$ cat src/rtl/elevator_call_scheduler.sv
// elevator_call_scheduler
// Collects floor-call presses into a pending bitmap and feeds one target floor
// at a time to the elevator controller using collective (SCAN) scheduling:
// the car keeps its travel direction while calls remain ahead, then reverses.
module elevator_call_scheduler #(
    parameter int NUM_FLOORS = 10
) (
    input  logic                  clk,
    input  logic                  reset,
    input  logic [NUM_FLOORS-1:0] call_btn,
    input  logic [3:0]            current_floor,
    input  logic                  open_door,
    input  logic                  rescue,
    output logic [3:0]            requested_floor,
    output logic [NUM_FLOORS-1:0] pending,
    output logic                  dir_up,
    output logic                  dir_down,
    output logic                  busy
);

    localparam logic [1:0] ST_IDLE = 2'd0;
    localparam logic [1:0] ST_UP   = 2'd1;
    localparam logic [1:0] ST_DOWN = 2'd2;

    logic [NUM_FLOORS-1:0] sync1_r;
    logic [NUM_FLOORS-1:0] sync2_r;
    logic [NUM_FLOORS-1:0] edge_q_r;
    logic                  door_q_r;
    logic [NUM_FLOORS-1:0] pending_r;
    logic [1:0]            state_r;
    logic [3:0]            req_r;
    logic                  dir_up_r;
    logic                  dir_down_r;

    logic [NUM_FLOORS-1:0] press_s;
    logic                  door_rise_s;
    logic                  floor_valid_s;
    logic [NUM_FLOORS-1:0] pending_next_s;

    logic                  here_s;
    logic                  above_found_s;
    logic [3:0]            above_floor_s;
    logic                  below_found_s;
    logic [3:0]            below_floor_s;
    logic [3:0]            dist_up_s;
    logic [3:0]            dist_down_s;
    logic [1:0]            next_state_s;
    logic [3:0]            next_req_s;

    assign press_s       = sync2_r & ~edge_q_r;
    assign door_rise_s   = open_door & ~door_q_r;
    assign floor_valid_s = (current_floor < 4'(NUM_FLOORS));

    // Two-flop synchroniser plus edge flop so a held button yields one pulse
    always_ff @(posedge clk) begin
        if (reset) begin
            sync1_r  <= '0;
            sync2_r  <= '0;
            edge_q_r <= '0;
        end else begin
            sync1_r  <= call_btn;
            sync2_r  <= sync1_r;
            edge_q_r <= sync2_r;
        end
    end

    // Previous door state for door-open edge detection
    always_ff @(posedge clk) begin
        if (reset) begin
            door_q_r <= 1'b0;
        end else begin
            door_q_r <= open_door;
        end
    end

    // Next pending bitmap: rescue flush, otherwise set on press / clear on arrival
    always_comb begin
        pending_next_s = pending_r;
        if (rescue) begin
            pending_next_s = '0;
        end else begin
            for (int i = 0; i < NUM_FLOORS; i++) begin
                // A press for the floor whose door is already open is being served
                if (press_s[i] && !(open_door && (current_floor == 4'(i)))) begin
                    pending_next_s[i] = 1'b1;
                end else if (door_rise_s && (current_floor == 4'(i))) begin
                    pending_next_s[i] = 1'b0;
                end else begin
                    pending_next_s[i] = pending_r[i];
                end
            end
        end
    end

    // Pending-call bitmap register
    always_ff @(posedge clk) begin
        if (reset) begin
            pending_r <= '0;
        end else begin
            pending_r <= pending_next_s;
        end
    end

    // Priority scans of the pending bitmap relative to the current floor
    always_comb begin
        here_s        = 1'b0;
        above_found_s = 1'b0;
        above_floor_s = 4'd0;
        below_found_s = 1'b0;
        below_floor_s = 4'd0;
        // Descending scan: the last hit above the car is the nearest one above
        for (int i = NUM_FLOORS - 1; i >= 0; i--) begin
            if (pending_r[i] && (4'(i) > current_floor)) begin
                above_found_s = 1'b1;
                above_floor_s = 4'(i);
            end else begin
                above_found_s = above_found_s;
            end
        end
        // Ascending scan: the last hit below the car is the nearest one below
        for (int i = 0; i < NUM_FLOORS; i++) begin
            if (pending_r[i] && (4'(i) < current_floor)) begin
                below_found_s = 1'b1;
                below_floor_s = 4'(i);
            end else begin
                below_found_s = below_found_s;
            end
            if (pending_r[i] && (4'(i) == current_floor)) begin
                here_s = 1'b1;
            end else begin
                here_s = here_s;
            end
        end
    end

    assign dist_up_s   = above_floor_s - current_floor;
    assign dist_down_s = current_floor - below_floor_s;

    // Scheduler next state and target; target holds when the state has none
    always_comb begin
        next_state_s = state_r;
        next_req_s   = req_r;
        if (rescue) begin
            next_state_s = ST_IDLE;
            if (floor_valid_s) begin
                next_req_s = current_floor;
            end else begin
                next_req_s = req_r;
            end
        end else if (!floor_valid_s) begin
            next_state_s = state_r;
            next_req_s   = req_r;
        end else begin
            case (state_r)
                ST_IDLE: begin
                    if (here_s) begin
                        next_state_s = ST_IDLE;
                        next_req_s   = current_floor;
                    end else if (above_found_s && (!below_found_s || (dist_up_s <= dist_down_s))) begin
                        next_state_s = ST_UP;
                        next_req_s   = above_floor_s;
                    end else if (below_found_s) begin
                        next_state_s = ST_DOWN;
                        next_req_s   = below_floor_s;
                    end else begin
                        next_state_s = ST_IDLE;
                        next_req_s   = current_floor;
                    end
                end
                ST_UP: begin
                    if (here_s) begin
                        next_req_s = current_floor;
                    end else if (above_found_s) begin
                        next_req_s = above_floor_s;
                    end else if (below_found_s) begin
                        next_state_s = ST_DOWN;
                    end else begin
                        next_state_s = ST_IDLE;
                    end
                end
                ST_DOWN: begin
                    if (here_s) begin
                        next_req_s = current_floor;
                    end else if (below_found_s) begin
                        next_req_s = below_floor_s;
                    end else if (above_found_s) begin
                        next_state_s = ST_UP;
                    end else begin
                        next_state_s = ST_IDLE;
                    end
                end
                default: begin
                    next_state_s = ST_IDLE;
                    next_req_s   = req_r;
                end
            endcase
        end
    end

    // State, target and direction flags
    always_ff @(posedge clk) begin
        if (reset) begin
            state_r    <= ST_IDLE;
            req_r      <= 4'd0;
            dir_up_r   <= 1'b0;
            dir_down_r <= 1'b0;
        end else begin
            state_r    <= next_state_s;
            req_r      <= next_req_s;
            dir_up_r   <= (next_state_s == ST_UP);
            dir_down_r <= (next_state_s == ST_DOWN);
        end
    end

    assign requested_floor = req_r;
    assign pending         = pending_r;
    assign dir_up          = dir_up_r;
    assign dir_down        = dir_down_r;
    assign busy            = |pending_r;

endmodule

$ cat config.mk
export PLATFORM = asap7
export DESIGN_NAME = elevator_call_scheduler
export DESIGN_NICKNAME = d
export VERILOG_FILES = /design/src/rtl/elevator_call_scheduler.sv
export SDC_FILE = /design/constraint.sdc
export NUM_CORES = 1
export LEC_CHECK = 0
export BUFFER_PORTS_ARGS = -buffer_cell BUFx2_ASAP7_75t_R
export CAP_MARGIN = 30
export CORE_MARGIN = 2
export CORE_UTILIZATION = 50
export CORNER = TC
export CTS_CLUSTER_DIAMETER = 30
export DETAILED_ROUTE_END_ITERATION = 8
export PLACE_DENSITY = 0.8
export RECOVER_POWER = 100
export SLEW_MARGIN = 20
export SYNTH_ARGS = -nofsm -noshare
export SYNTH_HDL_FRONTEND = slang
export SYNTH_SLANG_ARGS = --single-unit
$ cat constraint.sdc
# times in ps, capacitances in fF
create_clock -name clk -period 560 [get_ports clk]
set_input_delay 56 -clock clk [delete_from_list [all_inputs] [get_ports clk]]
set_output_delay 56 -clock clk [all_outputs]
set_load 1 [all_outputs]
==> Word level (Yosys, flattened, before mapping) <==
Cells that the tools add are included.
{ "totals": {"out_inout_bits": 17, "input_bits": 18, "word_cells": 246, "ff_bits": 49} }
{ "classes": {"n_reduce_logical": 88, "bitwise": 4, "n_lt_le_gt_ge": 21, "add_sub_neg": 2, "muxes": 89, "n_eq_ne": 24} }
{ "op_table": {"columns": ["operator", "n"], "rows": [
  ["$mux 4", 27],
  ["$logic_and 1x1->1", 60],
  ["$mux 1", 51],
  ["$reduce_bool 2->1", 10],
  ["$mux 2", 9],
  ["$eq 3x4->1 const A", 4],
  ["$eq 4x3->1 const B", 4],
  ["$gt 3x4->1 const A", 4],
  ["$lt 3x4->1 const A", 4],
  ["$pmux 4 s3", 1],
  ["$logic_not 1->1", 11],
  ["$and 10x10->10", 1],
  ["$not 10->10", 1],
  ["$reduce_or 10->1", 1],
  ["$eq 2x4->1 const A", 2],
  ["$eq 4x2->1 const B", 2],
  ["$eq 4x4->1 const A", 2],
  ["$eq 4x4->1 const B", 2],
  ["$gt 2x4->1 const A", 2],
  ["$gt 4x4->1 const A", 2],
  ["$lt 1x4->1 const A", 2],
  ["$lt 2x4->1 const A", 2],
  ["$lt 4x4->1 const A", 2],
  ["$ne 4x4->1 const B", 2],
  ["17 further kinds", 20]
]} }

==> Logic depth before layout (Yosys ltp) <==
Gate-level depths: netlist of the first run.
{ "depth": {"depth_word": 21, "ltp_mapped": 18, "ltp_nobuf": 16} }

==> Least setup slack after synthesis of the first run <==
No wires, ideal clock.
{ "synth_path": {"path_kind": "input -> register", "from": "input port current_floor[2]", "to": "register dir_down_r (netlist: dir_down)", "arrival_time_ps": 564.2, "setup_slack_ps": -22.3, "required_time_ps": 541.9, "cell_stages": 18, "setup_ps": 18.1, "path_buffers": 2, "cell_sequence": "BUFx6f BUFx12f AOI211x1 OR2x2 AO21x1 AND3x1 OR2x2 NAND2x1 FAx1 FAx1 XNOR2x2 AND4x1 OR3x2 AOI211x1 AO21x2 AO221x1 AND3x4 OA21x2"} }
{ "synth_between": {"elab_chain_cells": 21, "elab_cells_between_ends": 124, "cone_classes": "2 x add/sub; 21 x order compare; 10 x eq/ne; 58 x mux; 33 x reduce/logical"} }
{ "synth_rtl": {"columns": ["element", "line", "text"], "rows": [
  ["from (decl)", "11", "input logic [3:0] current_floor,"],
  ["$gt 4x4->1 / $lt 1x4->1 (equally long branches)", "113, 122", null],
  ["$logic_and 1x1->1, on equally long branches", "113, 122", null],
  ["$mux 4 / $mux 1 (equally long branches)", "113, 122", null],
  ["$mux 4, or another cell as far along (8 in a row)", "113", "if (pending_r[i] && (4'(i) > current_floor)) begin"],
  ["$sub 4x4->4, or another cell as far along", "136", "assign dist_up_s = above_floor_s - current_floor;"],
  ["$le 4x4->1 / $logic_not 1->1 (equally long branches)", "159", "end else if (above_found_s && (!below_found_s || (dist_up_s <= dist_down_s))) begin"],
  ["$logic_or 1x1->1", "159", null],
  ["$logic_and 1x1->1", "159", null],
  ["$mux 2", "159", null],
  ["$mux 2", "156", "if (here_s) begin"],
  ["$pmux 2 s3", "154", "case (state_r)"],
  ["$mux 2 (*)", "150", "end else if (!floor_valid_s) begin"],
  ["$mux 2 (*)", "143", "if (rescue) begin"],
  ["$eq 2x2->1 (*)", "211", "dir_down_r <= (next_state_s == ST_DOWN);"],
  ["to (signal assigned)", "211", null],
  ["to (decl)", "33", "logic dir_down_r;"]
]} }
Mark *: on every way between the ends. The rest lies on a longest branch, timed or not.
A chain may end at the register's enable or synchronous reset.

==> Final worst setup path of the first run <==
{ "layout_path": {"from": "register pending_r[6] (netlist: pending[6])", "to": "register dir_down_r (netlist: dir_down)"} }
{ "layout_between": {"elab_chain_cells": 17, "elab_cells_between_ends": 45, "cone_classes": "2 x add/sub; 1 x order compare; 1 x eq/ne; 35 x mux; 6 x reduce/logical"} }
{ "layout_rtl": {"columns": ["element", "line", "text"], "rows": [
  ["from (decl)", "29", "logic [NUM_FLOORS-1:0] pending_r;"],
  ["from (signal assigned)", "100", "pending_r <= pending_next_s;"],
  ["$logic_and 1x1->1", "113", null],
  ["$mux 4 (6 in a row)", "113", null],
  ["$sub 4x4->4", "136", null],
  ["$le 4x4->1", "159", null],
  ["$logic_or 1x1->1", "159", null],
  ["$logic_and 1x1->1", "159", null],
  ["$mux 2", "159", null],
  ["$mux 2", "156", null],
  ["$pmux 2 s3 (*)", "154", null],
  ["$mux 2 (*)", "150", null],
  ["$mux 2 (*)", "143", null],
  ["$eq 2x2->1 (*)", "211", null]
]} }
Marks and branches as above.

==> results of run 1 <==
cell type report:
| class | instances | area [um2] |
|---|---|---|
| clock buffers | 5 | 0.365 |
| clock inverters | 3 | 0.773 |
| fillers | 485 | 36.9 |
| inverters | 50 | 2.23 |
| multi-input cells | 264 | 28.1 |
| flip-flops and latches | 49 | 14.3 |
| well taps | 70 | 2.04 |
| repair buffers | 72 | 5.61 |
per-layer routing:
layer,GRT usage (%),wire length (um)
M2,14.2,352
M3,14.2,515
M4,1.86,108
M5,1.40,22
M6,0,0
M7,0,0
cell families (layout without fill, tap and decap cells):
| group | after synthesis | in the layout | share of synthesized area [%] |
|---|---|---|---|
| and+or+nand+nor | 141 | 141 | 28.1 |
| AOI/OAI and AO/OA | 117 | 117 | 30.1 |
| DFF | 49 | 49 | 30.8 |
| buffers and inverters | 67 | 130 | 8.76 |
| xor gates and xnor gates | 2 | 2 | 0.691 |
| adders and majority gates | 4 | 4 | 1.60 |
state kept, by name, summed over array words and instances, names as in the netlist:
register,cells
edge_q_r,10
pending,10
sync1_r,10
sync2_r,10
requested_floor,4
state_r,2
dir_down,1
dir_up,1
door_q_r,1
cells in the final DEF (no fill, tap or decap), drive strengths merged:
cell / netlist / layout
XNOR2: 2 / 2
OR4: 5 / 5
AO32: 5 / 5
OR3: 13 / 13
OA21: 17 / 17
AND2: 23 / 23
FA: 3 / 3
OA221: 1 / 1
AOI211: 8 / 8
OA22: 4 / 4
INV: 50 / 51
OAI21: 4 / 4
OA211: 4 / 4
AO22: 3 / 3
OA31: 2 / 2
BUF: 17 / 77
NAND2: 22 / 22
AND4: 9 / 9
NOR2: 34 / 34
NAND3: 3 / 3
AOI22: 3 / 3
DFFHQN: 49 / 49
CKINVDC: 0 / 2
AND3: 16 / 16
AND5: 1 / 1
AO221: 14 / 14
AOI21: 18 / 18
NOR3: 1 / 1
AOI221: 1 / 1
AO21: 33 / 33
OR5: 1 / 1
MAJ: 1 / 1
OR2: 13 / 13
stage by stage:
stage | instances | setup slack, ps | TNS, ps | total power, mW
floorplan | 380 | -16.3 | -30.8 | 0.165
global placement | 498 | 7.57 | 0 | 0.176
detailed placement | 498 | -5.26 | -5.26 | 0.177
CTS | 506 | 30.8 | 0 | 0.226
global route | 513 | 7.36 | 0 | 0.233
finish | 513 | 16.4 | 0 | 0.226
where the power goes:
part	switching (mW)	internal (mW)	total, mW	leakage (nW)
Combinational	0.0339	0.0290	0.0630	34.5
Clock	0.0395	0.0137	0.0533	0.787
Sequential	0.00282	0.107	0.110	11.0
Total	0.0763	0.150	0.226	46.3
worst register-to-register path, stage by stage (launching register included):
cell and delay [ps]:
DFFHQNx1_ASAP7_75t_R 69, AOI211x1_ASAP7_75t_R 22, OR2x2_ASAP7_75t_R 31, AO21x1_ASAP7_75t_R 23, AND3x1_ASAP7_75t_R 19, OR2x2_ASAP7_75t_R 26, NAND2x1_ASAP7_75t_R 18, FAx1_ASAP7_75t_R 27
FAx1_ASAP7_75t_R 32, XNOR2x2_ASAP7_75t_R 45, OR5x1_ASAP7_75t_R 49, OA221x2_ASAP7_75t_R 31, OAI21x1_ASAP7_75t_R 17, AO21x1_ASAP7_75t_R 32, AO221x1_ASAP7_75t_R 41, AND3x4_ASAP7_75t_R 30
OA21x2_ASAP7_75t_R 22
path summary, 6_finish.rpt:
path         slack (ps)  cells past startpoint    endpoint
min                   6                      2  sync1_r[8]
min reg2reg          43                      1  sync2_r[5]
max                  16                     16    dir_down
max reg2reg          16                     16    dir_down
==> results.md, run 1 <==
| Item | Reported | Unit |
|---|---|---|
| Unrepaired setup endpoints after global routing | false | - |
| GR Overflow Total | 0 | - |
| Total number of placement rows | 35 | - |
| Detail-routed via count per cell | 7.13 | - |
| Synthesized instance count | 380 | - |
| Clk buf depth | 2 | - |
| Synthesized area per cell | 0.122 | um2 |
| Slew at the pin closest to its max-slew limit | 125 | ps |
| Weighted congestion reported at the end of routability-driven placement | 0.616 | - |
| Leakage power | 46.3 | nW |
| Critical path startpoint | pending[6] | - |
| Final Max Slew Viols | 0 | - |
| Total wire length | 998 | um |
| Total track usage | 6.60 | % |
| Most common cell in the netlist | DFFHQNx1_ASAP7_75t_R | - |
| Violation count after the first detailed-route iteration | 152 | - |
| Post-route fraction of the period consumed by the critical path | 97.1 | % |
| Ys async rst share | 0 | % |
| Startpoint of the worst hold path | call_btn[8] | - |
| Final core utilization | 59.1 | % |
| Deepest level of the CTS H-tree | 2 | - |
| Die Height | 13.6 | um |
| Predominant post-synthesis flop cell | DFFHQNx1_ASAP7_75t_R | - |
| Top cells by area in the synthesized netlist | DFFHQNx1_ASAP7_75t_R, NOR2x1_ASAP7_75t_R, AO21x1_ASAP7_75t_R | - |
| Antenna fix cells | 0 | - |
| Type of the worst setup path | flip-flop to flip-flop | - |
| DRC violation count after routing | 0 | - |
| Minimum clock period after layout | 544 | ps |
| Starting density of the core | 51.4 | % |
| Placeable core region | 90.3 | um2 |
| Worst EP arrival | 595 | ps |
| Yosys warns | 1 | - |
| Antenna-violating nets left | 0 | - |
| Status | finished, final reports clean | - |
| Library cell occupying the most area in the post-synthesis netlist | DFFHQNx1_ASAP7_75t_R | - |
| Maximum net fanout on the critical path | 5 | - |
| Number of violations of the max-capacitance limit | 0 | - |
| Largest net degree at the start of global routing | 24 | - |
| Post-Synthesis Cell Area | 46.5 | um2 |
| Worst hold path class | input port to flip-flop | - |
| Ratio of cells with drive above 1 in the final layout | 34.8 | % |
| CTS sink count | 49 | - |
| Buf/Inv on CP | 0 | - |
| Width of the die | 13.6 | um |
| Die ar. | 186 | um2 |
| Design area | 53.4 | um2 |
| Root Buffer | BUFx2_ASAP7_75t_R | - |
| Hold WS | 5.85 | ps |
| Maximum ir drop on the vdd rail | 1200 | uV |
| Post-CTS repair timing setup buffer count | 0 | - |
| Required time at the endpoint of the critical path | 611 | ps |
| Final HPWL from detailed placement | 798 | um |
| Setup-failing EPs final | 0 | - |
| Max_slew headroom | 61.1 | % |
| Total iterations of the first detailed-routing run | 4 | - |
| Clock input transition at the sequential cells of the worst setup and hold paths | 54 | ps |
| Source-to-sink clock delay at the later pin of the worst-skew pair | 61 | ps |
| Peak Freq | 1840 | MHz |
| Flip-flop and latch count after synthesis | 49 | - |
| Hold violation count in the final report | 0 | - |
| Area growth from synthesis to layout | 14.9 | % |
| Post-synthesis net count | 401 | - |
| Largest incremental delay on the critical path | 69 | ps |
| Crit path max-delay family | compound AO/OA/AOI/OAI gates | - |
| Total of cells resized after clock tree synthesis | 0 | - |
| Ports placed on the boundary | 35 | - |
| Fin Clk Skew | 7.19 | ps |
| Library cells used by synthesis | 42 | - |
| Worst path slowest cell | DFFHQNx1_ASAP7_75t_R | - |
| TritonCTS clock tree | built | - |
| Power density of the placed cells | 4240 | nW/um2 |
| Global-route wire length before repair | 1610 | um |
| Launching element type of the critical path | flip-flop | - |
| Placed cell areas | 52.0 | um2 |
| Number of input and output port buffers inserted | 34 | - |
| Count of hold-fix buffers inserted at cts | 0 | - |
| Capturing element type of the critical path | flip-flop | - |
| Routed wire per std cell | 1.95 | um |
| Sequential element share of the synthesized area | 30.8 | % |
| Inserted Clock Buffers | 5 | - |
| Share of the synthesized area in the top cell type | 30.8 | % |
| Final-stage net count | 463 | - |
| Critical register-to-register path startpoint | pending[6] | - |
| Post-synth top cells | DFFHQNx1_ASAP7_75t_R, INVx1_ASAP7_75t_R, NOR2x1_ASAP7_75t_R, AO21x1_ASAP7_75t_R, AND2x2_ASAP7_75t_R | - |
| Number of vias after detailed routing | 3660 | - |
| Vias in the first global route | 3393 | - |
| Cell Chain, Critical Path | AOI211x1, OR2x2, AO21x1, AND3x1, OR2x2, NAND2x1, FAx1, FAx1, XNOR2x2, OR5x1, OA221x2, OAI21x1, AO21x1, AO221x1, AND3x4, OA21x2 | - |
(Power assumes the default switching activity.)
==> inputs of run 2 (changes only) <==
--- a/config.mk
+++ b/config.mk
@@ -8,13 +8,14 @@
 export BUFFER_PORTS_ARGS = -buffer_cell BUFx2_ASAP7_75t_R
 export CAP_MARGIN = 30
 export CORE_MARGIN = 2
-export CORE_UTILIZATION = 50
+export CORE_UTILIZATION = 30
 export CORNER = TC
 export CTS_CLUSTER_DIAMETER = 30
 export DETAILED_ROUTE_END_ITERATION = 8
-export PLACE_DENSITY = 0.8
+export PLACE_DENSITY = 0.56
 export RECOVER_POWER = 100
 export SLEW_MARGIN = 20
 export SYNTH_ARGS = -nofsm -noshare
 export SYNTH_HDL_FRONTEND = slang
 export SYNTH_SLANG_ARGS = --single-unit
+export TNS_END_PERCENT = 5
==> run 2 against run 1 <==
Wire length is 4.7% higher; sequential power hardly changed; combinational power is 1% higher; non-clock buffer count is 2 higher; critical path type unchanged; critical endpoint unchanged; largest cell class unchanged.
==> results.md, run 2 (same netlist as run 1, synthesis figures left out) <==
| Item | Reported | Unit | vs previous |
|---|---|---|---|
| Worst path slowest cell | DFFHQNx1_ASAP7_75t_R | - |  |
| Max_slew headroom | 61.1 | % | about the same |
| Slack of the worst reg-to-reg path | 30 | ps | +14 ps |
| Buf/Inv on CP | 0 | - | unchanged |
| Hold violation count in the final report | 0 | - | unchanged |
| Detail-routed via count per cell | 6.62 | - | -7.2% |
| Capturing element type of the critical path | flip-flop | - |  |
| Routed wire per std cell | 1.95 | um | +0.40% |
| Area growth from synthesis to layout | 17.1 | % |  |
| Die Height | 16.4 | um | +21% |
| Width of the die | 16.4 | um | +21% |
| Largest net degree at the start of global routing | 24 | - | unchanged |
| Deepest level of the CTS H-tree | 2 | - | unchanged |
| Cell Chain, Critical Path | AOI211x1, OR2x2, AO21x1, AND3x1, OR2x2, NAND2x1, FAx1, FAx1, XNOR2x2, OR5x1, OA221x2, OAI21x1, AO21x1, AO221x1, AND3x4, OA21x2 | - |  |
| Slew at the pin closest to its max-slew limit | 124 | ps | -0.154 ps |
| Worst EP arrival | 579 | ps | -16 ps |
| Setup-failing EPs final | 0 | - | unchanged |
| Vias in the first global route | 3326 | - | -2.0% |
| CTS sink count | 49 | - | unchanged |
| Peak Freq | 1890 | MHz | +2.6% |
| Type of the worst setup path | flip-flop to flip-flop | - |  |
| Number of violations of the max-capacitance limit | 0 | - | unchanged |
| Count of hold-fix buffers inserted at cts | 0 | - | unchanged |
| Minimum clock period after layout | 530 | ps | -13.5 ps |
| Final Max Slew Viols | 0 | - | unchanged |
| Power density of the placed cells | 4300 | nW/um2 | +1.4% |
| End of the worst register-to-register path | dir_down | - |  |
| Maximum net fanout on the critical path | 5 | - | unchanged |
| DRC violation count after routing | 0 | - | unchanged |
| Most frequent standard cell in the layout excluding fill and tap cells | DFFHQNx1_ASAP7_75t_R | - |  |
| Clock input transition at the sequential cells of the worst setup and hold paths | 32 | ps | -22 ps |
| Worst hold path class | input port to flip-flop | - |  |
| Critical register-to-register path startpoint | pending[6] | - |  |
| Violation count after the first detailed-route iteration | 71 | - | -53% |
| Placeable core region | 150 | um2 | +66% |
| Clk buf depth | 2 | - | unchanged |
| Final HPWL from detailed placement | 847 | um | +6.2% |
| Post-CTS repair timing setup buffer count | 0 | - | unchanged |
| Number of cells traversed by the worst hold path | 2 | - | unchanged |
| Unrepaired setup endpoints after global routing | false | - |  |
| Weighted congestion reported at the end of routability-driven placement | 0.556 | - | -9.6% |
| Required time at the endpoint of the critical path | 609 | ps | -2 ps |
| Final-stage net count | 465 | - | +0.43% |
| Ports placed on the boundary | 35 | - | unchanged |
| Launching element type of the critical path | flip-flop | - |  |
| Crit path max-delay family | compound AO/OA/AOI/OAI gates | - |  |
| Total wire length | 1050 | um | +4.7% |
| Leading cell types in the layout, fill and taps excluded | DFFHQNx1_ASAP7_75t_R, INVx1_ASAP7_75t_R, BUFx2_ASAP7_75t_R, NOR2x1_ASAP7_75t_R, AO21x1_ASAP7_75t_R | - |  |
| Starting density of the core | 30.9 | % | -21 points |
| Total of cells resized after clock tree synthesis | 0 | - | unchanged |
| Global-route wire length before repair | 1670 | um | +3.7% |
| Placed cell areas | 53.4 | um2 | +2.7% |
| Source-to-sink clock delay at the later pin of the worst-skew pair | 61 | ps | about the same |
| Number of input and output port buffers inserted | 34 | - | unchanged |
| Total iterations of the first detailed-routing run | 4 | - | unchanged |
| Total power draw | 0.234 | mW | +3.3% |
| Total track usage | 4.74 | % | -1.9 points |
| Total number of placement rows | 45 | - | +29% |
| Worst Hold End | sync1_r[6] | - |  |
| TritonCTS clock tree | built | - |  |
| Maximum ir drop on the vdd rail | 1590 | uV | +32% |
| Startpoint of the worst hold path | call_btn[6] | - |  |
| GR Overflow Total | 0 | - | unchanged |
| Post-route fraction of the period consumed by the critical path | 94.7 | % | -2.4 points |
| Worst r2r path cells | 16 | - | unchanged |
| Number of vias after detailed routing | 3542 | - | -3.2% |
| Die ar. | 270 | um2 | +45% |
| Fin Clk Skew | 4.41 | ps | -2.77 ps |
| Ratio of cells with drive above 1 in the final layout | 34.8 | % | +0.068 points |
| Root Buffer | BUFx4_ASAP7_75t_R | - |  |
| Design area | 54.4 | um2 | +1.9% |
| Leakage power | 47.1 | nW | +1.8% |
| Largest incremental delay on the critical path | 65 | ps | -4 ps |
| Inserted Clock Buffers | 5 | - | unchanged |
| Status | finished, final reports clean | - |  |
| Antenna fix cells | 0 | - | unchanged |
| Antenna-violating nets left | 0 | - | unchanged |
## run 2: layout make-up
cell class                      count  area, um2
Fill cell                         773       95.9
Multi-Input combinational cell    264       28.1
Sequential cell                    49       14.3
Timing Repair Buffer               74       5.89
Tap cell                           90       2.62
Inverter                           50       2.22
Clock inverter                      3      0.773
Clock buffer                        5      0.510
## run 2: worst max-delay path by stage
stage | from | end | slack [ps] | cells past startpoint
detailed placement | current_floor[1] | dir_down | -0.7 | 17
global route | pending[6] | dir_down | 17 | 16
finish | pending[6] | dir_down | 30 | 16
global placement | current_floor[3] | dir_down | 4 | 17
CTS | pending[6] | dir_down | 38 | 16
floorplan | current_floor[2] | dir_down | -16 | 18
## run 2: stage by stage
stage,std cells,util [%],setup WS (ps),hold WS (ps),setup TNS (ps)
floorplan,380,-,-16.5,48.9,-31.5
global placement,527,35.5,4.25,49.0,0
detailed placement,527,35.5,-0.685,49.1,-0.685
CTS,535,36.4,37.8,7.94,0
global route,535,36.2,16.5,5.82,0
finish,535,36.2,29.9,9.83,0
## run 2: metal layers
| layer | up-vias | wire (um) | global-route usage, % |
|---|---|---|---|
| M1 | 1445 | - | - |
| M7 | - | 0 | 0 |
| M6 | 0 | 0 | 0 |
| M2 | 1888 | 412 | 10.1 |
| M3 | 179 | 529 | 10.1 |
| M4 | 30 | 72 | 1.41 |
| M5 | 0 | 30 | 1.24 |
## run 2: power by group
part	internal, mW	switching [mW]	total [mW]
registers	0.107	0.00281	0.110
clock network	0.0205	0.0389	0.0595
logic	0.0300	0.0339	0.0639
total	0.158	0.0757	0.234
